Note: the PDK is modified. The flow below ran on IHP SG13G2 with a modified .lib file, in which the cells' delays, pin capacitances and power were randomly rescaled. The results are therefore not those of the original IHP SG13G2. The other PDK files (.lef, .gds, wire RC) are unchanged.

[src/rtl/explore_gen_pkg.sv]
// Shared constants, FSM encoding and arithmetic helpers for the exploration generator.
// The LFSR step and the epsilon decay live here so every user applies the same rule.
package explore_gen_pkg;

    localparam logic [31:0] LFSR_MASK32   = 32'h80200003;
    localparam logic [31:0] LFSR_ZERO_SUB = 32'hACE1ACE1;
    localparam int          ACT_W         = 2;

    typedef enum logic {
        ST_DECAY = 1'b0,
        ST_FLOOR = 1'b1
    } state_t;

    // A one-step period still needs a one-bit counter to keep the port widths legal.
    function automatic int cnt_width(input int unsigned period);
        return (period > 1) ? $clog2(period) : 1;
    endfunction

    function automatic logic [31:0] lfsr_next(input logic [31:0] r);
        return (r >> 1) ^ (r[0] ? LFSR_MASK32 : 32'h0);
    endfunction

    // The minimum decrement of one guarantees progress toward the floor even for tiny epsilon.
    function automatic logic [15:0] eps_decay(input logic [15:0] eps,
                                              input logic [15:0] eps_min,
                                              input int unsigned shift);
        logic [15:0] d;
        logic [15:0] e;
        d = eps >> shift;
        if (d == 16'h0) d = 16'h1;
        e = eps - d;
        return (e < eps_min) ? eps_min : e;
    endfunction

endpackage

[src/rtl/explore_gen_if.sv]
// Control and result bundle between the exploration generator and the policy generator.
// The master side issues decision steps; the slave side returns the drawn actions.
interface explore_gen_if;
    import explore_gen_pkg::*;

    logic             learning;
    logic             step;
    logic             eps_reload;
    logic [ACT_W-1:0] Arand_A;
    logic [ACT_W-1:0] Arand_B;
    logic             Asel_A;
    logic             Asel_B;
    logic             act_valid;
    logic [15:0]      epsilon;
    logic             eps_floor;

    modport master (
        output learning, step, eps_reload,
        input  Arand_A, Arand_B, Asel_A, Asel_B, act_valid, epsilon, eps_floor
    );

    modport slave (
        input  learning, step, eps_reload,
        output Arand_A, Arand_B, Asel_A, Asel_B, act_valid, epsilon, eps_floor
    );

endinterface

[src/rtl/explore_gen_lfsr32_galois.sv]
// 32-bit Galois LFSR advancing one position per adv pulse.
// A zero seed is swapped for a fixed non-zero constant so the register can never lock up.
module lfsr32_galois
    import explore_gen_pkg::*;
(
    input  logic        clk,
    input  logic        rst,
    input  logic [31:0] seed,
    input  logic        adv,
    output logic [31:0] q
);

    logic [31:0] seed_eff;

    assign seed_eff = (seed == 32'h0) ? LFSR_ZERO_SUB : seed;

    // NOTE: registered state uses non-blocking assignment so every flop samples pre-edge values.
    always_ff @(posedge clk) begin
        if (rst) begin
            q <= seed_eff;
        end else if (adv) begin
            q <= lfsr_next(q);
        end
    end

endmodule

[src/rtl/explore_gen.sv]
// Exploration input generator: two LFSR action draws per step, compared against a shared
// epsilon that decays every DECAY_PERIOD learning steps until it settles at EPS_MIN.
module explore_gen
    import explore_gen_pkg::*;
#(
    parameter logic [31:0] SEED_A       = 32'h1D872B41,
    parameter logic [31:0] SEED_B       = 32'h7F4A7C15,
    parameter logic [15:0] EPS_INIT     = 16'hE666,
    parameter logic [15:0] EPS_MIN      = 16'h0CCC,
    parameter int unsigned DECAY_PERIOD = 16,
    parameter int unsigned DECAY_SHIFT  = 4
) (
    input logic       clk,
    input logic       rst,
    explore_gen_if.slave bus
);

    localparam int               CNT_W     = cnt_width(DECAY_PERIOD);
    localparam logic [CNT_W-1:0] CNT_LAST  = CNT_W'(DECAY_PERIOD - 1);
    localparam state_t           RST_STATE = (EPS_INIT <= EPS_MIN) ? ST_FLOOR : ST_DECAY;

    logic [31:0]      lfsr_a;
    logic [31:0]      lfsr_b;
    logic [31:0]      draw_a;
    logic [31:0]      draw_b;
    logic [15:0]      epsilon;
    logic [15:0]      epsilon_next;
    logic [CNT_W-1:0] step_cnt;
    logic [CNT_W-1:0] step_cnt_next;
    state_t           state;
    state_t           state_next;
    logic             qualify;

    lfsr32_galois u_lfsr_a (.clk(clk), .rst(rst), .seed(SEED_A), .adv(bus.step), .q(lfsr_a));
    lfsr32_galois u_lfsr_b (.clk(clk), .rst(rst), .seed(SEED_B), .adv(bus.step), .q(lfsr_b));

    // Draws use the value the LFSRs are about to load, so outputs match the new LFSR state.
    assign draw_a  = lfsr_next(lfsr_a);
    assign draw_b  = lfsr_next(lfsr_b);
    assign qualify = bus.step & bus.learning & (state == ST_DECAY);

    // NOTE: every always_comb output gets a default first, so no path can infer a latch.
    always_comb begin
        epsilon_next  = epsilon;
        step_cnt_next = step_cnt;
        state_next    = state;
        if (bus.eps_reload) begin
            epsilon_next  = EPS_INIT;
            step_cnt_next = '0;
            state_next    = RST_STATE;
        end else if (state == ST_FLOOR) begin
            step_cnt_next = '0;
        end else if (qualify) begin
            if (step_cnt == CNT_LAST) begin
                step_cnt_next = '0;
                epsilon_next  = eps_decay(epsilon, EPS_MIN, DECAY_SHIFT);
                if (epsilon_next == EPS_MIN) state_next = ST_FLOOR;
            end else begin
                step_cnt_next = step_cnt + CNT_W'(1);
            end
        end
    end

    always_ff @(posedge clk) begin
        if (rst) begin
            epsilon  <= EPS_INIT;
            step_cnt <= '0;
            state    <= RST_STATE;
        end else begin
            epsilon  <= epsilon_next;
            step_cnt <= step_cnt_next;
            state    <= state_next;
        end
    end

    always_ff @(posedge clk) begin
        if (rst) begin
            bus.Arand_A   <= '0;
            bus.Arand_B   <= '0;
            bus.Asel_A    <= 1'b0;
            bus.Asel_B    <= 1'b0;
            bus.act_valid <= 1'b0;
        end else begin
            bus.act_valid <= bus.step;
            if (bus.step) begin
                bus.Arand_A <= draw_a[16 +: ACT_W];
                bus.Arand_B <= draw_b[16 +: ACT_W];
                bus.Asel_A  <= (draw_a[15:0] > epsilon);
                bus.Asel_B  <= (draw_b[15:0] > epsilon);
            end
        end
    end

    assign bus.epsilon   = epsilon;
    assign bus.eps_floor = (state == ST_FLOOR);

endmodule
[src/flat_wrapper.sv]
// flat-port wrapper written by rule: the top's interface ports become plain ports
module explore_gen_flat import explore_gen_pkg::*;
#(
    parameter logic [31:0] SEED_A       = 32'h1D872B41,
    parameter logic [31:0] SEED_B       = 32'h7F4A7C15,
    parameter logic [15:0] EPS_INIT     = 16'hE666,
    parameter logic [15:0] EPS_MIN      = 16'h0CCC,
    parameter int unsigned DECAY_PERIOD = 16,
    parameter int unsigned DECAY_SHIFT  = 4
)
  (clk, rst, bus_learning, bus_step, bus_eps_reload, bus_Arand_A, bus_Arand_B, bus_Asel_A, bus_Asel_B, bus_act_valid, bus_epsilon, bus_eps_floor);
  explore_gen_if bus_i ();
  input logic clk;
  input logic rst;
  input wire logic [$bits(bus_i.learning)-1:0] bus_learning;
  input wire logic [$bits(bus_i.step)-1:0] bus_step;
  input wire logic [$bits(bus_i.eps_reload)-1:0] bus_eps_reload;
  output wire logic [$bits(bus_i.Arand_A)-1:0] bus_Arand_A;
  output wire logic [$bits(bus_i.Arand_B)-1:0] bus_Arand_B;
  output wire logic [$bits(bus_i.Asel_A)-1:0] bus_Asel_A;
  output wire logic [$bits(bus_i.Asel_B)-1:0] bus_Asel_B;
  output wire logic [$bits(bus_i.act_valid)-1:0] bus_act_valid;
  output wire logic [$bits(bus_i.epsilon)-1:0] bus_epsilon;
  output wire logic [$bits(bus_i.eps_floor)-1:0] bus_eps_floor;
  assign bus_i.learning = bus_learning;
  assign bus_i.step = bus_step;
  assign bus_i.eps_reload = bus_eps_reload;
  assign bus_Arand_A = bus_i.Arand_A;
  assign bus_Arand_B = bus_i.Arand_B;
  assign bus_Asel_A = bus_i.Asel_A;
  assign bus_Asel_B = bus_i.Asel_B;
  assign bus_act_valid = bus_i.act_valid;
  assign bus_epsilon = bus_i.epsilon;
  assign bus_eps_floor = bus_i.eps_floor;
  explore_gen #(.SEED_A(SEED_A), .SEED_B(SEED_B), .EPS_INIT(EPS_INIT), .EPS_MIN(EPS_MIN), .DECAY_PERIOD(DECAY_PERIOD), .DECAY_SHIFT(DECAY_SHIFT)) u_core (.clk(clk), .rst(rst), .bus(bus_i));
endmodule
[config.mk]
export PLATFORM = ihp-sg13g2
export DESIGN_NAME = explore_gen_flat
export DESIGN_NICKNAME = d
export VERILOG_FILES = /design/src/rtl/explore_gen_pkg.sv /design/src/rtl/explore_gen_if.sv /design/src/rtl/explore_gen_lfsr32_galois.sv /design/src/rtl/explore_gen.sv /design/src/flat_wrapper.sv
export SDC_FILE = /design/constraint.sdc
export NUM_CORES = 1
export LEC_CHECK = 0
export BUFFER_PORTS_ARGS = -buffer_cell sg13g2_buf_2
export CAP_MARGIN = 15
export CORE_MARGIN = 20
export CORE_UTILIZATION = 60
export CTS_CLUSTER_SIZE = 8
export DETAILED_ROUTE_END_ITERATION = 16
export LIB_FILES = /design/modified/sg13g2_stdcell_typ_1p20V_25C.lib
export PLACE_DENSITY = 0.83
export SLEW_MARGIN = 40
export SYNTH_ARGS = -nofsm -noshare
export SYNTH_HDL_FRONTEND = slang
export SYNTH_SLANG_ARGS = --single-unit
[constraint.sdc]
create_clock -name clk -period 2.67 [get_ports clk]
set_input_delay 0.1335 -clock clk [delete_from_list [all_inputs] [get_ports clk]]
set_output_delay 0.1335 -clock clk [all_outputs]
set_load 0.02 [all_outputs]
[ihp-sg13g2_excerpts/config.mk]
# Excerpt of ihp-sg13g2/config.mk
# A value set with ?= is a default, which the design's own settings replace.
export DONT_USE_CELLS += \
sg13g2_lgcp_1 \
sg13g2_sighold \
sg13g2_slgcp_1 \
sg13g2_dfrbp_2
export CORE_MARGIN ?= 17.5
export PLACE_DENSITY ?= 0.65
export MIN_ROUTING_LAYER    ?= Metal2
export MAX_ROUTING_LAYER    ?= Metal5
[ihp-sg13g2_excerpts/tech.lef]
# Excerpt of ihp-sg13g2/lef/sg13g2_tech.lef
LAYER Metal2
  TYPE ROUTING ;
  DIRECTION VERTICAL ;
  PITCH 0.48 ;
  WIDTH 0.20 ;
END Metal2
LAYER Metal3
  TYPE ROUTING ;
  DIRECTION HORIZONTAL ;
  PITCH 0.42 ;
  WIDTH 0.20 ;
END Metal3
LAYER Metal4
  TYPE ROUTING ;
  DIRECTION VERTICAL ;
  PITCH 0.48 ;
  WIDTH 0.20 ;
END Metal4
LAYER Metal5
  TYPE ROUTING ;
  DIRECTION HORIZONTAL ;
  PITCH 0.42 ;
  WIDTH 0.20 ;
END Metal5
# Excerpt of ihp-sg13g2/lef/sg13g2_stdcell.lef
SITE CoreSite
  CLASS CORE ;
  SIZE 0.48 BY 3.78 ;
END CoreSite
[ihp-sg13g2_excerpts/setRC.tcl]
# Excerpt of ihp-sg13g2/setRC.tcl
# kohm/um and pF/um, for estimates until the routed wires are extracted.
set_layer_rc -layer Metal2 -resistance 2.53519E-03 -capacitance 1.69121E-04
set_layer_rc -layer Metal3 -resistance 1.54329E-03 -capacitance 1.82832E-04
set_layer_rc -layer Metal4 -resistance 6.31424E-04 -capacitance 1.66454E-04
set_layer_rc -layer Metal5 -resistance 6.84051E-04 -capacitance 8.57431E-05
set_wire_rc -signal -resistance 2.07259E-03 -capacitance 1.73072E-04
set_wire_rc -clock -resistance 2.48603E-03 -capacitance 1.44812E-04
[ihp-sg13g2_excerpts/modified/cells.lib]
/* modified .lib (not the original values) */
/* Excerpt of the modified library that the flow read. Cells: for some kinds of gate, the type with
   the most total area after synthesis of the first run. It also covers part of the worst setup path
   after layout of the first run. Delay tables are given for some arcs of that path, cut to the rows
   and columns near its slews and loads. Where several tables fit an arc's edges, the slowest sets
   its delay; tables that set no delay on this path are left out. Further tables are examples, with
   their first few index points only. Other cells, attributes and tables are omitted. */
/* /design/modified/sg13g2_stdcell_typ_1p20V_25C.lib (modified) */
library (sg13g2_stdcell_typ_1p20V_25C) {
  delay_model : table_lookup;
  capacitive_load_unit (1,pf);
  leakage_power_unit : "1pW";
  time_unit : "1ns";
  voltage_unit : "1V";
  nom_voltage : 1.2;
  power_lut_template (POWER_7x7ds1) {
    variable_1 : input_transition_time;
    variable_2 : total_output_net_capacitance;
  }
  lu_table_template (TIMING_DELAY_7x7ds1) {
    variable_1 : input_net_transition;
    variable_2 : total_output_net_capacitance;
  }
  power_lut_template (passive_POWER_7x1ds1) {
    variable_1 : input_transition_time;
  }
  cell (sg13g2_a21oi_1) {
    area : 9.072;
    cell_leakage_power : 151.11;
    pin (Y) {
      direction : "output";
      function : "!((A1*A2)+B1)";
      internal_power () {
        related_pin : "B1";
        rise_power (POWER_7x7ds1) {
          index_1 ("0.0186, 0.0966");
          index_2 ("0.001, 0.0234");
          values ( \
            "0.00242526, 0.00290915", \
            "0.00236097, 0.00264001" \
          );
        }
      }
    }
    pin (A1) {
      direction : "input";
      capacitance : 0.00313448;
      rise_capacitance : 0.00310536;
      fall_capacitance : 0.0031636;
    }
    pin (A2) {
      direction : "input";
      capacitance : 0.00317147;
      rise_capacitance : 0.00321965;
      fall_capacitance : 0.00312329;
    }
    pin (B1) {
      direction : "input";
      capacitance : 0.00299342;
      rise_capacitance : 0.00306675;
      fall_capacitance : 0.0029201;
    }
  }
  cell (sg13g2_a22oi_1) {
    area : 10.8486;
    pin (Y) {
      direction : "output";
      function : "!((A1*A2)+(B1*B2))";
      timing () {
        related_pin : "A2";
        timing_sense : negative_unate;
        timing_type : combinational;
        when : "(A1 * B1)";
        cell_rise (TIMING_DELAY_7x7ds1) {
          index_1 ("0.0966, 0.174");
          index_2 ("0.0234, 0.039, 0.0648");
          values ( \
            "0.203356, 0.284378, 0.418032", \
            "0.228877, 0.310501, 0.444359" \
          );
        }
      }
    }
    pin (A1) {
      direction : "input";
      capacitance : 0.00322775;
      rise_capacitance : 0.00320379;
      fall_capacitance : 0.00325172;
    }
    pin (A2) {
      direction : "input";
      capacitance : 0.00321952;
      rise_capacitance : 0.00327294;
      fall_capacitance : 0.0031661;
    }
    pin (B1) {
      direction : "input";
      capacitance : 0.00315938;
      rise_capacitance : 0.00330205;
      fall_capacitance : 0.00301673;
    }
    pin (B2) {
      direction : "input";
      capacitance : 0.00313601;
      rise_capacitance : 0.00320194;
      fall_capacitance : 0.00307008;
    }
  }
  cell (sg13g2_and2_1) {
    area : 9.072;
    cell_leakage_power : 148.619;
    pin (X) {
      direction : "output";
      function : "(A*B)";
    }
    pin (A) {
      direction : "input";
      capacitance : 0.00193235;
      rise_capacitance : 0.00193372;
      fall_capacitance : 0.00193096;
    }
    pin (B) {
      direction : "input";
      capacitance : 0.00192745;
      rise_capacitance : 0.00196802;
      fall_capacitance : 0.00188688;
    }
  }
  cell (sg13g2_and2_2) {
    area : 10.8864;
    pin (X) {
      direction : "output";
      function : "(A*B)";
      timing () {
        related_pin : "B";
        timing_sense : positive_unate;
        timing_type : combinational;
        cell_fall (TIMING_DELAY_7x7ds1) {
          index_1 ("0.0186, 0.0966, 0.174, 0.3294");
          index_2 ("0.001, 0.0468, 0.078");
          values ( \
            "0.074497, 0.139171, 0.174708", \
            "0.114146, 0.179688, 0.215261", \
            "0.142229, 0.209803, 0.245501", \
            "0.18397, 0.255724, 0.29167" \
          );
        }
      }
    }
    pin (A) {
      direction : "input";
      capacitance : 0.00192937;
      rise_capacitance : 0.00193241;
      fall_capacitance : 0.00192632;
    }
    pin (B) {
      direction : "input";
      capacitance : 0.00194045;
      rise_capacitance : 0.00198467;
      fall_capacitance : 0.00189622;
    }
  }
  cell (sg13g2_buf_1) {
    area : 7.2576;
    cell_leakage_power : 111.42;
    pin (X) {
      direction : "output";
      function : "A";
      timing () {
        related_pin : "A";
        timing_sense : positive_unate;
        timing_type : combinational;
        cell_rise (TIMING_DELAY_7x7ds1) {
          index_1 ("0.0186, 0.0966, 0.174");
          index_2 ("0.0234, 0.039, 0.0648");
          values ( \
            "0.0957114, 0.13188, 0.19158", \
            "0.123859, 0.160086, 0.219693", \
            "0.141747, 0.177905, 0.237612" \
          );
        }
      }
    }
    pin (A) {
      direction : "input";
      capacitance : 0.00226339;
      rise_capacitance : 0.00229273;
      fall_capacitance : 0.00223405;
    }
  }
  cell (sg13g2_dfrbpq_1) {
    area : 48.9888;
    cell_leakage_power : 484.99;
    pin (Q) {
      direction : "output";
      function : "IQ";
      timing () {
        related_pin : "CLK";
        timing_sense : non_unate;
        timing_type : rising_edge;
        cell_rise (TIMING_DELAY_7x7ds1) {
          index_1 ("0.0186, 0.0966");
          index_2 ("0.001, 0.0234, 0.039");
          values ( \
            "0.167254, 0.237065, 0.283413", \
            "0.207455, 0.277881, 0.324353" \
          );
        }
      }
    }
    pin (CLK) {
      direction : "input";
      capacitance : 0.00227114;
      rise_capacitance : 0.00243487;
      fall_capacitance : 0.00208012;
      internal_power () {
        rise_power (passive_POWER_7x1ds1) {
          index_1 ("0.0186, 0.0966, 0.174");
          values ( \
            "0.0153551, 0.0148181, 0.0148548" \
          );
        }
      }
    }
    pin (D) {
      direction : "input";
      capacitance : 0.00116409;
      rise_capacitance : 0.00115581;
      fall_capacitance : 0.00117237;
    }
    pin (RESET_B) {
      direction : "input";
      capacitance : 0.00417106;
      rise_capacitance : 0.0041792;
      fall_capacitance : 0.00416427;
    }
    ff (IQ,IQN) {
      clear : "RESET_B'";
      clocked_on : "CLK";
      next_state : "D";
    }
  }
  cell (sg13g2_inv_1) {
    area : 5.4432;
    cell_leakage_power : 83.7943;
    pin (Y) {
      direction : "output";
      function : "!(A)";
      timing () {
        related_pin : "A";
        timing_sense : negative_unate;
        timing_type : combinational;
        cell_fall (TIMING_DELAY_7x7ds1) {
          index_1 ("0.0966, 0.174, 0.3294");
          index_2 ("0.0234, 0.039, 0.0648");
          values ( \
            "0.0813165, 0.107283, 0.147425", \
            "0.104808, 0.135359, 0.179302", \
            "0.13996, 0.179371, 0.232702" \
          );
        }
      }
    }
    pin (A) {
      direction : "input";
      capacitance : 0.00275275;
      rise_capacitance : 0.00280243;
      fall_capacitance : 0.00270308;
    }
  }
  cell (sg13g2_mux2_1) {
    area : 18.144;
    cell_leakage_power : 320.241;
    pin (X) {
      direction : "output";
      function : "(!S*A0)+(S*A1)";
      timing () {
        related_pin : "A0";
        timing_sense : positive_unate;
        timing_type : combinational;
        cell_rise (TIMING_DELAY_7x7ds1) {
          index_1 ("0.0186, 0.0966");
          index_2 ("0.001, 0.0234, 0.039");
          values ( \
            "0.0521009, 0.0986729, 0.127947", \
            "0.0755211, 0.122313, 0.15165" \
          );
        }
      }
    }
    pin (A0) {
      direction : "input";
      capacitance : 0.00222444;
      rise_capacitance : 0.00225841;
      fall_capacitance : 0.00219046;
    }
    pin (A1) {
      direction : "input";
      capacitance : 0.00230769;
      rise_capacitance : 0.00234152;
      fall_capacitance : 0.00227386;
    }
    pin (S) {
      direction : "input";
      capacitance : 0.00404025;
      rise_capacitance : 0.00407727;
      fall_capacitance : 0.00400322;
    }
  }
  cell (sg13g2_nand2_1) {
    area : 7.2576;
    cell_leakage_power : 118.619;
    pin (Y) {
      direction : "output";
      function : "!(A*B)";
      timing () {
        related_pin : "A";
        timing_sense : negative_unate;
        timing_type : combinational;
        cell_rise (TIMING_DELAY_7x7ds1) {
          index_1 ("0.0186, 0.0966, 0.174");
          index_2 ("0.001, 0.0234");
          values ( \
            "0.0184016, 0.0703568", \
            "0.0354015, 0.104906", \
            "0.0438852, 0.132279" \
          );
        }
      }
      internal_power () {
        related_pin : "B";
        rise_power (POWER_7x7ds1) {
          index_1 ("0.0186, 0.0966");
          index_2 ("0.001, 0.0234, 0.039");
          values ( \
            "0.00278132, 0.00299168, 0.00295649", \
            "0.0025638, 0.00279759, 0.002805" \
          );
        }
      }
    }
    pin (A) {
      direction : "input";
      capacitance : 0.00251076;
      rise_capacitance : 0.00254705;
      fall_capacitance : 0.00247447;
    }
    pin (B) {
      direction : "input";
      capacitance : 0.00259096;
      rise_capacitance : 0.00269355;
      fall_capacitance : 0.00248837;
    }
  }
  cell (sg13g2_nor2_1) {
    area : 7.2576;
    cell_leakage_power : 127.702;
    pin (Y) {
      direction : "output";
      function : "!(A+B)";
    }
    pin (A) {
      direction : "input";
      capacitance : 0.00301027;
      rise_capacitance : 0.00298206;
      fall_capacitance : 0.00303849;
    }
    pin (B) {
      direction : "input";
      capacitance : 0.00288987;
      rise_capacitance : 0.00296284;
      fall_capacitance : 0.00281689;
    }
  }
  cell (sg13g2_nor4_1) {
    area : 10.8864;
    pin (Y) {
      direction : "output";
      function : "!(A+B+C+D)";
      timing () {
        related_pin : "C";
        timing_sense : negative_unate;
        timing_type : combinational;
        cell_rise (TIMING_DELAY_7x7ds1) {
          index_1 ("0.0186, 0.0966");
          index_2 ("0.001, 0.0234, 0.039");
          values ( \
            "0.0829867, 0.309866, 0.465681", \
            "0.103331, 0.331829, 0.488184" \
          );
        }
      }
    }
    pin (A) {
      direction : "input";
      capacitance : 0.00295688;
      rise_capacitance : 0.00292288;
      fall_capacitance : 0.00299088;
    }
    pin (B) {
      direction : "input";
      capacitance : 0.00297297;
      rise_capacitance : 0.00296393;
      fall_capacitance : 0.002982;
    }
    pin (C) {
      direction : "input";
      capacitance : 0.00294261;
      rise_capacitance : 0.00295631;
      fall_capacitance : 0.0029289;
    }
    pin (D) {
      direction : "input";
      capacitance : 0.00280426;
      rise_capacitance : 0.00289522;
      fall_capacitance : 0.00271332;
    }
  }
  cell (sg13g2_o21ai_1) {
    area : 9.072;
    cell_leakage_power : 219.087;
    pin (Y) {
      direction : "output";
      function : "!((A1+A2)*B1)";
      timing () {
        related_pin : "A2";
        timing_sense : negative_unate;
        timing_type : combinational;
        cell_rise (TIMING_DELAY_7x7ds1) {
          index_1 ("0.0186, 0.0966, 0.174");
          index_2 ("0.001, 0.0234, 0.039");
          values ( \
            "0.0567293, 0.209873, 0.314024", \
            "0.0852605, 0.244432, 0.348925", \
            "0.105286, 0.278191, 0.383108" \
          );
        }
      }
    }
    pin (A1) {
      direction : "input";
      capacitance : 0.00374242;
      rise_capacitance : 0.00384524;
      fall_capacitance : 0.0036396;
    }
    pin (A2) {
      direction : "input";
      capacitance : 0.00370807;
      rise_capacitance : 0.00391557;
      fall_capacitance : 0.00350056;
    }
    pin (B1) {
      direction : "input";
      capacitance : 0.00356269;
      rise_capacitance : 0.00366258;
      fall_capacitance : 0.0034628;
    }
  }
  cell (sg13g2_or2_1) {
    area : 9.072;
    cell_leakage_power : 205.662;
    pin (X) {
      direction : "output";
      function : "(A+B)";
    }
    pin (A) {
      direction : "input";
      capacitance : 0.002765;
      rise_capacitance : 0.00275442;
      fall_capacitance : 0.00277557;
    }
    pin (B) {
      direction : "input";
      capacitance : 0.00257277;
      rise_capacitance : 0.00263084;
      fall_capacitance : 0.0025147;
    }
  }
  cell (sg13g2_or3_1) {
    area : 12.7008;
    pin (X) {
      direction : "output";
      function : "(A+B+C)";
      timing () {
        related_pin : "B";
        timing_sense : positive_unate;
        timing_type : combinational;
        cell_rise (TIMING_DELAY_7x7ds1) {
          index_1 ("0.0186, 0.0966, 0.174, 0.3294");
          index_2 ("0.001, 0.0234, 0.039");
          values ( \
            "0.0681342, 0.141518, 0.18938", \
            "0.11093, 0.184999, 0.232893", \
            "0.139179, 0.214656, 0.262504", \
            "0.180243, 0.258288, 0.306382" \
          );
        }
      }
    }
    pin (A) {
      direction : "input";
      capacitance : 0.00290554;
      rise_capacitance : 0.00291739;
      fall_capacitance : 0.0028937;
    }
    pin (B) {
      direction : "input";
      capacitance : 0.00283095;
      rise_capacitance : 0.00287211;
      fall_capacitance : 0.00278979;
    }
    pin (C) {
      direction : "input";
      capacitance : 0.00269145;
      rise_capacitance : 0.00279932;
      fall_capacitance : 0.00258359;
    }
  }
  cell (sg13g2_tiehi) {
    area : 7.2576;
    cell_leakage_power : 74.9053;
    pin (L_HI) {
      direction : "output";
      function : "1";
    }
  }
  cell (sg13g2_xnor2_1) {
    area : 14.5152;
    cell_leakage_power : 307.732;
    pin (Y) {
      direction : "output";
      function : "!(A^B)";
      timing () {
        related_pin : "A";
        timing_sense : non_unate;
        timing_type : combinational;
        cell_rise (TIMING_DELAY_7x7ds1) {
          index_1 ("0.0186, 0.0966");
          index_2 ("0.001, 0.0234, 0.039");
          values ( \
            "0.069627, 0.238611, 0.353724", \
            "0.10488, 0.279786, 0.395365" \
          );
        }
      }
    }
    pin (A) {
      direction : "input";
      capacitance : 0.00663371;
      rise_capacitance : 0.00667288;
      fall_capacitance : 0.00659455;
    }
    pin (B) {
      direction : "input";
      capacitance : 0.00600421;
      rise_capacitance : 0.00602934;
      fall_capacitance : 0.00597907;
    }
  }
}
# results with the modified .lib
======== Word-level counts from Yosys, hierarchy flattened ========
Cells that the tools add are included.
operators by class
  add/subtract/negate cells ............... 2
  order comparisons ....................... 3
  eq/ne operators ......................... 2
  muxes and demuxes ....................... 13
  bitwise operators ....................... 5
  reduce and logical (&&, ||, !) cells .... 4
operators with widths
  operator              number
  $mux 16               5
  $mux 32               2
  $xor 31x32->32        2
  $gt 16x16->1          2
  $eq 16x12->1 const B  1
  $logic_not 16->1      1
  $lt 16x12->1 const B  1
  $sub 16x16->16        1
  $mux 12               1
  $add 4x1->4 const B   1
  $eq 4x4->1 const B    1
  $mux 1                4
  $mux 4                1
  $reduce_and 3->1      1
  $reduce_or 3->1       1
  $and 1x1->1           2
  $reduce_or 2->1       1
  $not 1->1             1
storage, ports and cells
  flip-flop bits (word level) ............. 92
  bits of input ports ..................... 5
  output and inout port bits .............. 24
  logic and storage cells ................. 39

======== Depth between registers and ports, before layout ========
Gate-level depths: netlist of the first run.
  depth in word-level cells ............... 14
  depth in mapped cells ................... 16
  depth with buffers taken out ............ 11

======== By module ========
A second synthesis of the first run with hierarchy kept.
second synthesis, totals
  cell total of the unflattened synthesis .. 842
  area, all modules ....................... 11872.1 um^2
by module, submodules not included
  module         times used  cells an instance  area each (um^2)  seq. area each (um^2)
  lfsr32_galois  2           191                3063.9            1567.6
  explore_gen    1           460                5744.3            1371.7

======== Worst setup path before layout of the first run ========
No wires, ideal clock.
  kind .................................... register -> register
  from .................................... register u_core.epsilon[8], in the netlist u_core.bus.epsilon[8]
  to ...................................... register u_core.epsilon[1], in the netlist u_core.bus.epsilon[1]
  setup time .............................. 0.131 ns
  arrival ................................. 1.826 ns
  data required time ...................... 2.539 ns
  setup slack ............................. 0.714 ns
  cell stages (with the launch flop) ...... 15
  path buffers ............................ 3
  period minus slack after synthesis ...... 1.956 ns
  cell sequence ........................... dfrbpq_1 buf_16 xor2_1 nor4_1 nor3_2 o21ai_1 a22oi_1 a22oi_1 buf_4 or3_1 a22oi_1 and2_2 buf_8 a21oi_1 or3_1
on the way
  longest elaborated chain between the ends .. 9
RTL lines
  item                    RTL line               source
  from (decl)             explore_gen.sv:26      logic [15:0] epsilon;
  from (signal assigned)  explore_gen.sv:70      epsilon <= epsilon_next;
  $logic_not 16->1        explore_gen_pkg.sv:30  if (d == 16'h0) d = 16'h1;
  $mux 12                 explore_gen_pkg.sv:30
  $mux 16                 explore_gen.sv:54      if (step_cnt == CNT_LAST) begin
  $mux 16                 explore_gen.sv:53      end else if (qualify) begin
  $mux 16                 explore_gen.sv:51      end else if (state == ST_FLOOR) begin
  $mux 16                 explore_gen.sv:47      if (bus.eps_reload) begin
  $sub 16x16->16 *        explore_gen_pkg.sv:31  e = eps - d;
  $lt 16x12->1            explore_gen_pkg.sv:32  return (e < eps_min) ? eps_min : e;
  $mux 16 *               explore_gen_pkg.sv:32
Every way passes the cells marked *; elsewhere a longest branch is shown, timed or not. The select of a mux whose other input is x is not followed.
A chain may end at the register's enable or synchronous reset.

======== Final worst setup path of the first run ========
  from .................................... register u_core.epsilon[6], in the netlist u_core.bus.epsilon[6]
  to ...................................... register u_core.epsilon[1], in the netlist u_core.bus.epsilon[1]
Same word-level chain as after synthesis.

======== Cells and area after synthesis of the first run, for the excerpt's cell types ========
instances and area
  library cell                   number  area of all instances (um^2)
  dfrbpq_1                       91      4458.0
  a21oi_1                        77      698.5
  nand2_1                        73      529.8
  o21ai_1                        47      426.4
  xnor2_1                        28      406.4
  mux2_1                         19      344.7
  nor2_1                         43      312.1
  or2_1                          32      290.3
  buf_1                          36      261.3
  nor4_1                         14      152.4
  inv_1                          26      141.5
  and2_1                         9       81.6
  a22oi_1                        7       75.9
  or3_1                          5       63.5
  and2_2                         1       10.9
  tiehi                          1       7.3
  types not in the excerpt (19)  210     2366.0
  all cells                      719     10626.7

======== Cell delays on the worst setup path of the routed design of the first run ========
Loads are pin plus wire capacitance. Wire resistance can move a delay away from a plain table lookup.
launch
  kind .................................... register -> register
  clock arrival at the launching flip-flop .. 0.2691 ns
arc by arc
  library cell  arc       edge in and out  wire delay to the input (ns)  slew at the input (ns)  load capacitance (pF)  cell delay (ns)
  dfrbpq_1      CLK -> Q  rise -> rise     0.0000                        0.0277                  0.0242                 0.2440
  buf_1         A -> X    rise -> rise     0.0005                        0.1116                  0.0326                 0.1484
  buf_1         A -> X    rise -> rise     0.0004                        0.1150                  0.0298                 0.1427
  inv_1         A -> Y    rise -> fall     0.0002                        0.1058                  0.0310                 0.0967
  nor4_1        A -> Y    fall -> rise     0.0005                        0.0765                  0.0109                 0.2147
  nor3_2        A -> Y    rise -> fall     0.0000                        0.2070                  0.0050                 0.0748
  o21ai_1       A2 -> Y   fall -> rise     0.0000                        0.0483                  0.0094                 0.1262
  a22oi_1       A1 -> Y   rise -> fall     0.0000                        0.1240                  0.0247                 0.1802
  a22oi_1       A2 -> Y   fall -> rise     0.0004                        0.1517                  0.0241                 0.2249
  or3_1         B -> X    rise -> rise     0.0002                        0.2075                  0.0130                 0.1888
  a22oi_1       A2 -> Y   rise -> fall     0.0001                        0.0716                  0.0144                 0.1159
  and2_2        B -> X    fall -> fall     0.0001                        0.1103                  0.0226                 0.1502
  buf_1         A -> X    fall -> fall     0.0001                        0.0527                  0.0324                 0.1181
  nor4_1        C -> Y    fall -> rise     0.0007                        0.0880                  0.0040                 0.1311
  or3_1         B -> X    rise -> rise     0.0000                        0.1131                  0.0030                 0.1235
end of the path
  arrival ................................. 2.5528 ns
  data required time ...................... 2.8143 ns
  setup slack ............................. 0.2615 ns

# results with the modified .lib
==> results.yml, run 1 <==
clocking:
  clk_latency_ns: 0.27
  root_buffer: "buf_4"
  clkTransAtPathRegs_ns: 0.03
  hold_buffers: 0
  htreeDepth: 4
  cts_buffer_depth: 2
  cts_setup_buffers: 0
  numCtsBuffers: 17
  clock-sinks: 91
  cts_resized: 0
  cts_tree: "built"
floorplanning:
  start_util_pct: 62.4
  num_rows: 34
  io_pins: 29
  fp.dieW_um: 173
  taps: 0
  core_mm2: 0.0170
  die_area_mm2: 0.0300
  die_height_um: 173
timing:
  rsz0062_at_grt: "false"
  relSlewSlack_pct: 84.3
  tightest_slew_ns: 0.393
  drv_fanout: 1
  hold_viol_final: 0
  fmax_ghz: 0.415
  setup-tns-final_ns: 0
  setup_viol: 0
  slew_violations: 0
  finalWorstPathRequiredPeriod_ns: 2.41
  fin_skew_ns: 0.00389
  fin_crit_sh_pct: 90.2
synthesis:
  syn_inst: 719
  synth_area_per_cell_um2: 14.8
  yosys_warnings: 1
  synth_seq_area_share_pct: 42.0
  synth.distinct_cells: 35
  synth-seq-cells: 91
  synth_area_leaders: "dfrbpq_1, a21oi_1, nand2_1, nand2b_1, o21ai_1"
  yosys.area.top_type: "dfrbpq_1"
  synthesis.area_mm2: 0.0106
  synth_top_area_share_pct: 42.0
global_route:
  antenna_found_initial: 0
  grt_max_degree: 17
  grt_pass1_wl_um: 31400
  gr-usage-metal4_pct: 0.464
  use_metal2_pct: 23.3
  grt.busiest_layer: "Metal2"
  grt.overflow.total: 0
  grt_pass1_vias: 5033
  gr-usage-all-layers_pct: 8.79
  use_metal3_pct: 12.7
routing:
  vias_per_cell: 6.17
  first_pass_iters: 4
  drt-initial-drc-count: 364
  vias: 5305
  wirelength_um: 19700
  avgRoutedWirePerCell_um: 22.9
  drc: 0
  ant_nets: 0
final_layout:
  multiInputGateArea_mm2: 0.00544
  final.fill_count: 836
  nets: 862
  postLayoutCoreUtil_pct: 69.4
  layout-drive-gt1-share_pct: 5.81
  seqCellArea_mm2: 0.00446
  instances_no_fill: 860
  layout_common_cells: "dfrbpq_1, tiehi, a21oi_1"
  area_delta_synth_final_pct: 11.2
  diodes: 0
worst_setup_path:
  r2r_setup_slack_ns: 0.26
  cp_top_family: "simple AND/OR/NAND/NOR gates"
  path_buf_inv: 4
  start_kind: "flop"
  max_stage_delay_ns: 0.24
  path_max_fanout: 8
  critPathCaptureType: "flop"
  worstSetupPathType: "reg2reg"
  slowest_stage: "dfrbpq_1"
  crit_path_cell_trace: "buf_1 -> buf_1 -> inv_1 -> nor4_1 -> nor3_2 -> o21ai_1 -> a22oi_1 -> a22oi_1 -> or3_1 -> a22oi_1 -> and2_2 -> buf_1 -> nor4_1 -> or3_1"
  r2r-end: "u_core.bus.epsilon[1]"
  rr_startpoint: "u_core.bus.epsilon[6]"
  crit_required_ns: 2.81
  r2r_cells: 14
  worstPathArrival_ns: 2.55
place:
  portBuffers: 28
  hpwl_um: 15200
  place.gp.congestion: 0.499
  dp.cells: 838
status:
  status: "complete, but fails checks"
  violations: "fanout limit"
power:
  share_comb_of_total_power_pct: 5.1
  worst_ir_drop_vdd_v: 0.00439
  powerDensity_mw_per_mm2: 300
  switching_share_pct: 12.5
  clockPowerShare_pct: 21.9
  leakage_nw: 486
  p_int_mw: 3.10
  power_switching_uw: 445
  pwr-share-seq_pct: 73.1
worst_hold_path:
  worstHoldStart: "rst"
  hold_class: "in2reg"
  min_path_cells: 2
  min_to: "u_core.u_lfsr_b.q[7]"
flow_run:
  drv_cap: 0
## stage by stage
| stage | cell area [um2] | total power [mW] | worst slack, ns | hold WS, ns |
|---|---|---|---|---|
| detailed placement | 11400 | 2.79 | 0.342 | 0.293 |
| CTS | 11800 | 3.56 | 0.319 | 0.0139 |
| global route | 11800 | 3.64 | 0.136 | 0.0164 |
| floorplan | 11300 | 2.75 | 0.714 | 0.269 |
| global placement | 11400 | 2.78 | 0.474 | 0.285 |
| finish | 11800 | 3.55 | 0.262 | 0.0234 |
## worst max path at each step
stage | slack (ns) | from | to | cells past startpoint
finish | 0.26 | u_core.bus.epsilon[6] | u_core.bus.epsilon[1] | 14
global route | 0.14 | u_core.bus.epsilon[7] | u_core.bus.epsilon[1] | 14
global placement | 0.47 | u_core.bus.epsilon[6] | u_core.bus.epsilon[1] | 14
detailed placement | 0.34 | u_core.bus.epsilon[6] | u_core.bus.epsilon[1] | 14
floorplan | 0.71 | u_core.bus.epsilon[8] | u_core.bus.epsilon[1] | 14
CTS | 0.32 | u_core.bus.epsilon[6] | u_core.bus.epsilon[1] | 14
## power groups by stage
| stage | sequential [mW] | combinational [mW] | clock [mW] |
|---|---|---|---|
| 2_1_floorplan | 2.60 | 0.147 | 0 |
| 3_3_place_gp | 2.61 | 0.171 | 0 |
| 3_5_place_dp | 2.61 | 0.176 | 0 |
| 4_1_cts | 2.59 | 0.178 | 0.789 |
| 5_1_grt | 2.60 | 0.201 | 0.843 |
| 6_report | 2.59 | 0.180 | 0.776 |
## synthesized netlist by cell type (all sizes together)
| cell type | number |
|---|---|
| nand3b | 7 |
| nand3 | 14 |
| or3 | 5 |
| a221oi | 15 |
| nor2 | 43 |
| mux2 | 19 |
| tiehi | 1 |
| nor3 | 32 |
| nor4 | 14 |
| nand4 | 11 |
| and4 | 2 |
| or4 | 5 |
| a21oi | 78 |
| nand2b | 51 |
| buf | 57 |
| inv | 27 |
| or2 | 32 |
| a22oi | 7 |
| and2 | 10 |
| nand2 | 73 |
| nor2b | 14 |
| and3 | 3 |
| dfrbpq | 91 |
| a21o | 13 |
| xnor2 | 28 |
| xor2 | 20 |
| o21ai | 47 |
## logic make-up after synthesis
| family | Yosys count | synth area share [%] |
|---|---|---|
| flip-flops | 91 | 42.0 |
| AND/OR/NAND/NOR | 316 | 26.4 |
| other | 1 | 0.0683 |
| AO/OA/AOI/OAI | 160 | 15.0 |
| buffers and inverters | 84 | 6.76 |
| XOR/XNOR | 48 | 6.56 |
| multiplexers | 19 | 3.24 |
## registers in the layout (all words and copies together) (netlist names)
register and cells:
u_core.bus.Arand_A 2, u_core.bus.Arand_B 1, u_core.bus.Asel_A 1, u_core.bus.Asel_B 1, u_core.bus.act_valid 1, u_core.bus.eps_floor 1
u_core.bus.epsilon 16, u_core.step_cnt 4, u_core.u_lfsr_a.q 32, u_core.u_lfsr_b.q 32
## layer usage
layer / vias to the layer above / wire [um]
Metal2: 2376 / 10400
Metal3: 215 / 8080
Metal1: 2714 / -
Metal4: 0 / 1240
Metal5: - / 0
## worst register-to-register path, delay by kind of cell (launching register included)
| family | cells | stage delay, ns |
|---|---|---|
| AND/OR/NAND/NOR | 6 | 0.88 |
| flip-flops | 1 | 0.24 |
| buffers and inverters | 4 | 0.51 |
| AO/OA/AOI/OAI | 4 | 0.66 |
## final cells by class
| type | count | share of cell area, % |
|---|---|---|
| clock buffers | 22 | 3.62 |
| inverters | 27 | 1.26 |
| multi-input cells | 543 | 46.1 |
| flip-flops and latches | 91 | 37.7 |
| tie cells | 91 | 5.59 |
| repair buffers | 86 | 5.73 |
Power figures use the tool's default switching activity.
==> inputs of run 2 (changes only) <==
--- a/config.mk
+++ b/config.mk
@@ -5,6 +5,7 @@
 export SDC_FILE = /design/constraint.sdc
 export NUM_CORES = 1
 export LEC_CHECK = 0
+export ABC_AREA = 1
 export BUFFER_PORTS_ARGS = -buffer_cell sg13g2_buf_2
 export CAP_MARGIN = 15
 export CORE_MARGIN = 20
@@ -12,7 +13,8 @@
 export CTS_CLUSTER_SIZE = 8
 export DETAILED_ROUTE_END_ITERATION = 16
 export LIB_FILES = /design/modified/sg13g2_stdcell_typ_1p20V_25C.lib
-export PLACE_DENSITY = 0.83
+export PLACE_DENSITY = 0.84
+export SKIP_CTS_REPAIR_TIMING = 1
 export SLEW_MARGIN = 40
 export SYNTH_ARGS = -nofsm -noshare
 export SYNTH_HDL_FRONTEND = slang
==> constraint.sdc (replaced) <==
create_clock -name clk -period 2.67 [get_ports clk]
set_input_delay 0.534 -clock clk [delete_from_list [all_inputs] [get_ports clk]]
set_output_delay 0.534 -clock clk [all_outputs]
set_load 0.02 [all_outputs]
# results with the modified .lib
==> run 2 against run 1 <==
- the flow still finishes with violations (fanout limit)
- synthesized cell count decreased by 1.5%
- sequential cell count unchanged
- clock-buffer cell count unchanged
- wire length decreased by 11%
- utilization decreased by 0.70 points
==> results.yml, run 2 <==
status:
  status: "complete, but fails checks"
  violations: "fanout limit"
clocking:
  clk_latency_ns: 0.28
  cts_tree: "built"
  clock-sinks: 91
  root_buffer: "buf_4"
  clkTransAtPathRegs_ns: 0.03
  cts_buffer_depth: 2
  numCtsBuffers: 17
  htreeDepth: 4
timing:
  setup-tns-final_ns: 0
  fin_skew_ns: 0.00737
  relSlewSlack_pct: 87.6
  fmax_ghz: 0.471
  setup_viol: 0
  rsz0062_at_grt: "false"
  slew_violations: 0
  fin_ws_ns: 0.547
  hold_viol_final: 0
  finalWorstPathRequiredPeriod_ns: 2.12
  drv_fanout: 1
  tightest_slew_ns: 0.310
  fin_crit_sh_pct: 79.5
global_route:
  grt.overflow.total: 0
  antenna_found_initial: 0
  grt_pass1_wl_um: 29000
  grt_max_degree: 17
  gr-usage-all-layers_pct: 8.82
  grt_pass1_vias: 4720
synthesis:
  synth-seq-cells: 91
  synth_area_leaders: "dfrbpq_1, nand2_1, o21ai_1, nand3_1, inv_1"
  synth_area_per_cell_um2: 13.8
  syn_inst: 708
  synthesis.area_mm2: 0.00977
  yosys_warnings: 1
  synth.distinct_cells: 33
  yosys.area.top_type: "dfrbpq_1"
  netlist_top_cells_count: "nand2_1, inv_1, dfrbpq_1"
  synth.most_common_cell: "nand2_1"
  synth_seq_area_share_pct: 45.6
  synth_ff_type: "dfrbpq_1"
  synth_top_area_share_pct: 45.6
flow_run:
  drv_cap: 0
worst_setup_path:
  worstPathArrival_ns: 2.28
  crit_path_frequent_cell: "nand2_2"
  crit_required_ns: 2.82
  slowest_stage: "dfrbpq_1"
  r2r_cells: 27
  max_stage_delay_ns: 0.32
  crit_start: "u_core.bus.epsilon[5]"
  path_max_fanout: 8
  path_buf_inv: 1
  r2r_setup_slack_ns: 0.55
  rr_startpoint: "u_core.bus.epsilon[5]"
  r2r-end: "u_core.bus.eps_floor"
  worstSetupPathType: "reg2reg"
  start_kind: "flop"
  cp_top_family: "simple AND/OR/NAND/NOR gates"
  critPathCaptureType: "flop"
floorplanning:
  num_rows: 33
  start_util_pct: 61.6
  core_mm2: 0.0159
  io_pins: 29
  die_area_mm2: 0.0281
  fp.dieW_um: 168
  die_height_um: 168
  taps: 0
power:
  leakage_nw: 459
  powerDensity_mw_per_mm2: 328
  worst_ir_drop_vdd_v: 0.00647
routing:
  ant_nets: 0
  vias: 4871
  metal2Wirelength_um: 9420
  drt-initial-drc-count: 297
  drc: 0
  avgRoutedWirePerCell_um: 20.7
  wirelength_um: 17500
  vias_per_cell: 5.74
  dr_wl_metal4_um: 1030
  first_pass_iters: 5
  metal3_length_um: 7080
place:
  portBuffers: 28
  place.gp.congestion: 0.480
  hpwl_um: 14000
  dpl_worst_slack_ns: 0.570
worst_hold_path:
  worstHoldStart: "u_core.u_lfsr_a.q[26]"
  min_to: "u_core.u_lfsr_a.q[25]"
  min_path_cells: 2
  hold_class: "reg2reg"
final_layout:
  layout_common_cells: "nand2_1, inv_1, dfrbpq_1, tiehi, o21ai_1"
  layout-drive-gt1-share_pct: 10.8
  final_common_cell: "nand2_1"
  reg_top3: "u_core.u_lfsr_a.q (32), u_core.u_lfsr_b.q (32), u_core.bus.epsilon (16)"
  area_delta_synth_final_pct: 11.6
  diodes: 0
  nets: 850
[run 2: worst min-delay path, stage by stage (launching register included)]
cell,delay [ns]
dfrbpq_1,0.19
inv_1,0.03
a21oi_1,0.04
[run 2: report_power, final]
part | internal, mW | total, mW | switching, mW
combinational | 0.0656 | 0.175 | 0.110
clock | 0.451 | 0.769 | 0.317
sequential | 2.60 | 2.63 | 0.0319
total | 3.12 | 3.58 | 0.459
[run 2: cells by family (layout without fill, tap and decap cells)]
kind of cell           count (synthesis)  in the layout  share of synthesized area [%]
AO/OA/AOI/OAI                        128            128                           12.7
other                                  1             91                         0.0743
buffers and inverters                144            194                           11.3
XOR/XNOR                              14             14                           2.08
AND/OR/NAND/NOR                      330            330                           28.2
flip-flops                            91             91                           45.6
[run 2: how the worst max path moves through the flow]
stage | end | slack (ns) | depth (start not counted)
6_report | u_core.bus.eps_floor | 0.55 | 27
2_1_floorplan | u_core.bus.eps_floor | 0.91 | 34
3_3_place_gp | u_core.bus.eps_floor | 0.66 | 27
4_1_cts | u_core.bus.eps_floor | 0.57 | 27
5_1_grt | u_core.bus.eps_floor | 0.35 | 27
3_5_place_dp | u_core.bus.eps_floor | 0.57 | 27
[run 2: layout make-up]
type | instances | area [um2]
clock buffer | 22 | 428
fill | 784 | 4970
inverter | 104 | 611
multi-input combinational | 472 | 4200
sequential | 91 | 4460
tie | 91 | 660
timing repair buffer | 68 | 544
[run 2: layer usage]
| layer | part of all wire [%] | track usage (%) | up-vias |
|---|---|---|---|
| Metal3 | 40 | 12.6 | 189 |
| Metal1 | - | - | 2506 |
| Metal2 | 54 | 24.1 | 2174 |
| Metal5 | 0.0057 | 0 | - |
| Metal4 | 5.9 | 0 | 2 |
[run 2: stage by stage]
stage | instance area, um2 | util (%) | hold slack, ns | power [mW] | instances
floorplan | 10400 | - | 0.266 | 2.77 | 798
global placement | 10500 | 66.0 | 0.275 | 2.81 | 826
detailed placement | 10500 | 66.0 | 0.283 | 2.82 | 826
CTS | 10900 | 68.7 | 0.289 | 3.59 | 848
global route | 10900 | 68.7 | 0.309 | 3.68 | 848
finish | 10900 | 68.7 | 0.288 | 3.58 | 848
==> inputs of run 3 (changes only) <==
--- a/config.mk
+++ b/config.mk
@@ -9,11 +9,11 @@
 export BUFFER_PORTS_ARGS = -buffer_cell sg13g2_buf_2
 export CAP_MARGIN = 15
 export CORE_MARGIN = 20
-export CORE_UTILIZATION = 60
+export CORE_UTILIZATION = 55
 export CTS_CLUSTER_SIZE = 8
 export DETAILED_ROUTE_END_ITERATION = 16
 export LIB_FILES = /design/modified/sg13g2_stdcell_typ_1p20V_25C.lib
-export PLACE_DENSITY = 0.84
+export PLACE_DENSITY = 0.81
 export SKIP_CTS_REPAIR_TIMING = 1
 export SLEW_MARGIN = 40
 export SYNTH_ARGS = -nofsm -noshare
==> constraint.sdc (replaced) <==
create_clock -name clk -period 1.89 [get_ports clk]
set_input_delay 0.378 -clock clk [delete_from_list [all_inputs] [get_ports clk]]
set_output_delay 0.378 -clock clk [all_outputs]
set_load 0.02 [all_outputs]
# results with the modified .lib
==> run 3 against run 2 <==
- the run still ends with fanout limit unresolved
- non-clock buffer count increased by 36
- hold slack got worse by 0.0028 ns
- worst setup slack got worse by 0.53 ns
- register-to-register slack got worse by 0.53 ns
- sequential share of layout area decreased by 1.0 points
- combinational power increased by 39%
- clock skew decreased by 0.0036 ns
- critical path depth increased by 1
- via count decreased by 0.82%
- clock-buffer cell count unchanged
- largest power group unchanged
==> results.yml, run 3 (synthesis gave the netlist of run 2 again) <==
power:
  pwr-share-seq_pct: 73.7
  clockPowerShare_pct: 21.5
  p_int_mw: 4.40
  powerDensity_mw_per_mm2: 450
  leakage_nw: 532
  share_comb_of_total_power_pct: 4.8
  switching_share_pct: 12.7
  power_switching_uw: 641
  total_power_mw: 5.04
  worst_ir_drop_vdd_v: 0.00887
clocking:
  numCtsBuffers: 17
  clk_latency_ns: 0.27
  cts_buffer_depth: 2
  cts_tree: "built"
  clock-sinks: 91
  root_buffer: "buf_4"
  htreeDepth: 4
  clkTransAtPathRegs_ns: 0.03
final_layout:
  layout_common_cells: "nand2_1, inv_1, tiehi"
  layout-drive-gt1-share_pct: 12.1
  diodes: 0
  reg_top3: "u_core.u_lfsr_a.q (32), u_core.u_lfsr_b.q (32), u_core.bus.epsilon (16)"
  area_delta_synth_final_pct: 14.7
  final_common_cell: "nand2_1"
  nets: 886
worst_setup_path:
  crit_required_ns: 2.04
  critPathCaptureType: "flop"
  worstPathArrival_ns: 2.03
  start_kind: "flop"
  worstSetupPathType: "reg2reg"
  max_stage_delay_ns: 0.23
  slowest_stage: "dfrbpq_2"
  crit_path_frequent_cell: "nand2_2"
  path_max_fanout: 5
flow_run:
  drv_cap: 0
timing:
  relSlewSlack_pct: 88.4
  setup_viol: 0
  tightest_slew_ns: 0.291
  hold_viol_final: 0
  rsz0062_at_grt: "true"
  fin_skew_ns: 0.00377
  fmax_ghz: 0.534
  drv_fanout: 1
  fin_crit_sh_pct: 99.2
  slew_violations: 0
  setup-tns-final_ns: 0
  finalWorstPathRequiredPeriod_ns: 1.87
floorplanning:
  fp.dieW_um: 173
  die_height_um: 173
  io_pins: 29
  core_mm2: 0.0171
  num_rows: 34
  start_util_pct: 57.2
  taps: 0
  die_area_mm2: 0.0300
routing:
  vias_per_cell: 5.46
  drc: 0
  wirelength_um: 17400
  drt-initial-drc-count: 261
  vias: 4831
  first_pass_iters: 5
  ant_nets: 0
  avgRoutedWirePerCell_um: 19.7
status:
  violations: "fanout limit"
  status: "complete, but fails checks"
global_route:
  grt_max_degree: 17
  grt.overflow.total: 0
  grt_pass1_vias: 4708
  antenna_found_initial: 0
  gr-usage-all-layers_pct: 8.01
  grt_pass1_wl_um: 28700
worst_hold_path:
  hold_class: "reg2reg"
place:
  portBuffers: 28
  place.gp.congestion: 0.498
  hpwl_um: 13700
[run 3: per-layer routing]
layer   wire, um  GRT usage, %  vias up
Metal5         0             0        -
Metal4       951         0.210        0
Metal3      7100          11.7      156
Metal2      9390          21.4     2084
Metal1         -             -     2591
[run 3: final timing paths]
| path | slack, ns | start | end | depth (start not counted) |
|---|---|---|---|---|
| max reg2reg | 0.02 | u_core.bus.epsilon[5] | u_core.bus.eps_floor | 28 |
| max | 0.02 | u_core.bus.epsilon[5] | u_core.bus.eps_floor | 28 |
| min | 0.29 | u_core.u_lfsr_b.q[19] | u_core.u_lfsr_b.q[18] | 2 |
| min reg2reg | 0.29 | u_core.u_lfsr_b.q[19] | u_core.u_lfsr_b.q[18] | 2 |
[run 3: power by group through the flow]
stage	Combinational, mW	Sequential [mW]	Clock [mW]
2_1_floorplan	0.186	3.73	0
3_3_place_gp	0.228	3.74	0
3_5_place_dp	0.239	3.74	0
4_1_cts	0.240	3.71	1.12
5_1_grt	0.279	3.72	1.18
6_report	0.243	3.72	1.08
[run 3: area by class of cell]
type / instances / area [um2]
inverter: 104 / 611
timing repair buffer: 104 / 815
tie: 91 / 660
fill: 895 / 5880
sequential: 91 / 4470
clock buffer: 22 / 428
multi-input combinational: 472 / 4220
[run 3: per-stage QoR]
| stage | worst slack (ns) | hold slack, ns | util, % | instances | instance area, um2 |
|---|---|---|---|---|---|
| after global routing | -0.0776 | 0.296 | 65.6 | 884 | 11200 |
| after detailed placement | -0.0426 | 0.279 | 62.1 | 846 | 10600 |
| after floorplan | 0.132 | 0.266 | - | 798 | 10400 |
| final | 0.0159 | 0.286 | 65.6 | 884 | 11200 |
| after CTS | -0.0581 | 0.288 | 64.6 | 868 | 11000 |
| after global placement | 0.0602 | 0.274 | 62.1 | 846 | 10600 |
[run 3: critical path, delay by kind of cell, from the launching register on]
kind	cells	cell delay (ns)
simple gates	25	1.21
flops	1	0.23
xor+xnor	1	0.18
buf+inv	2	0.11
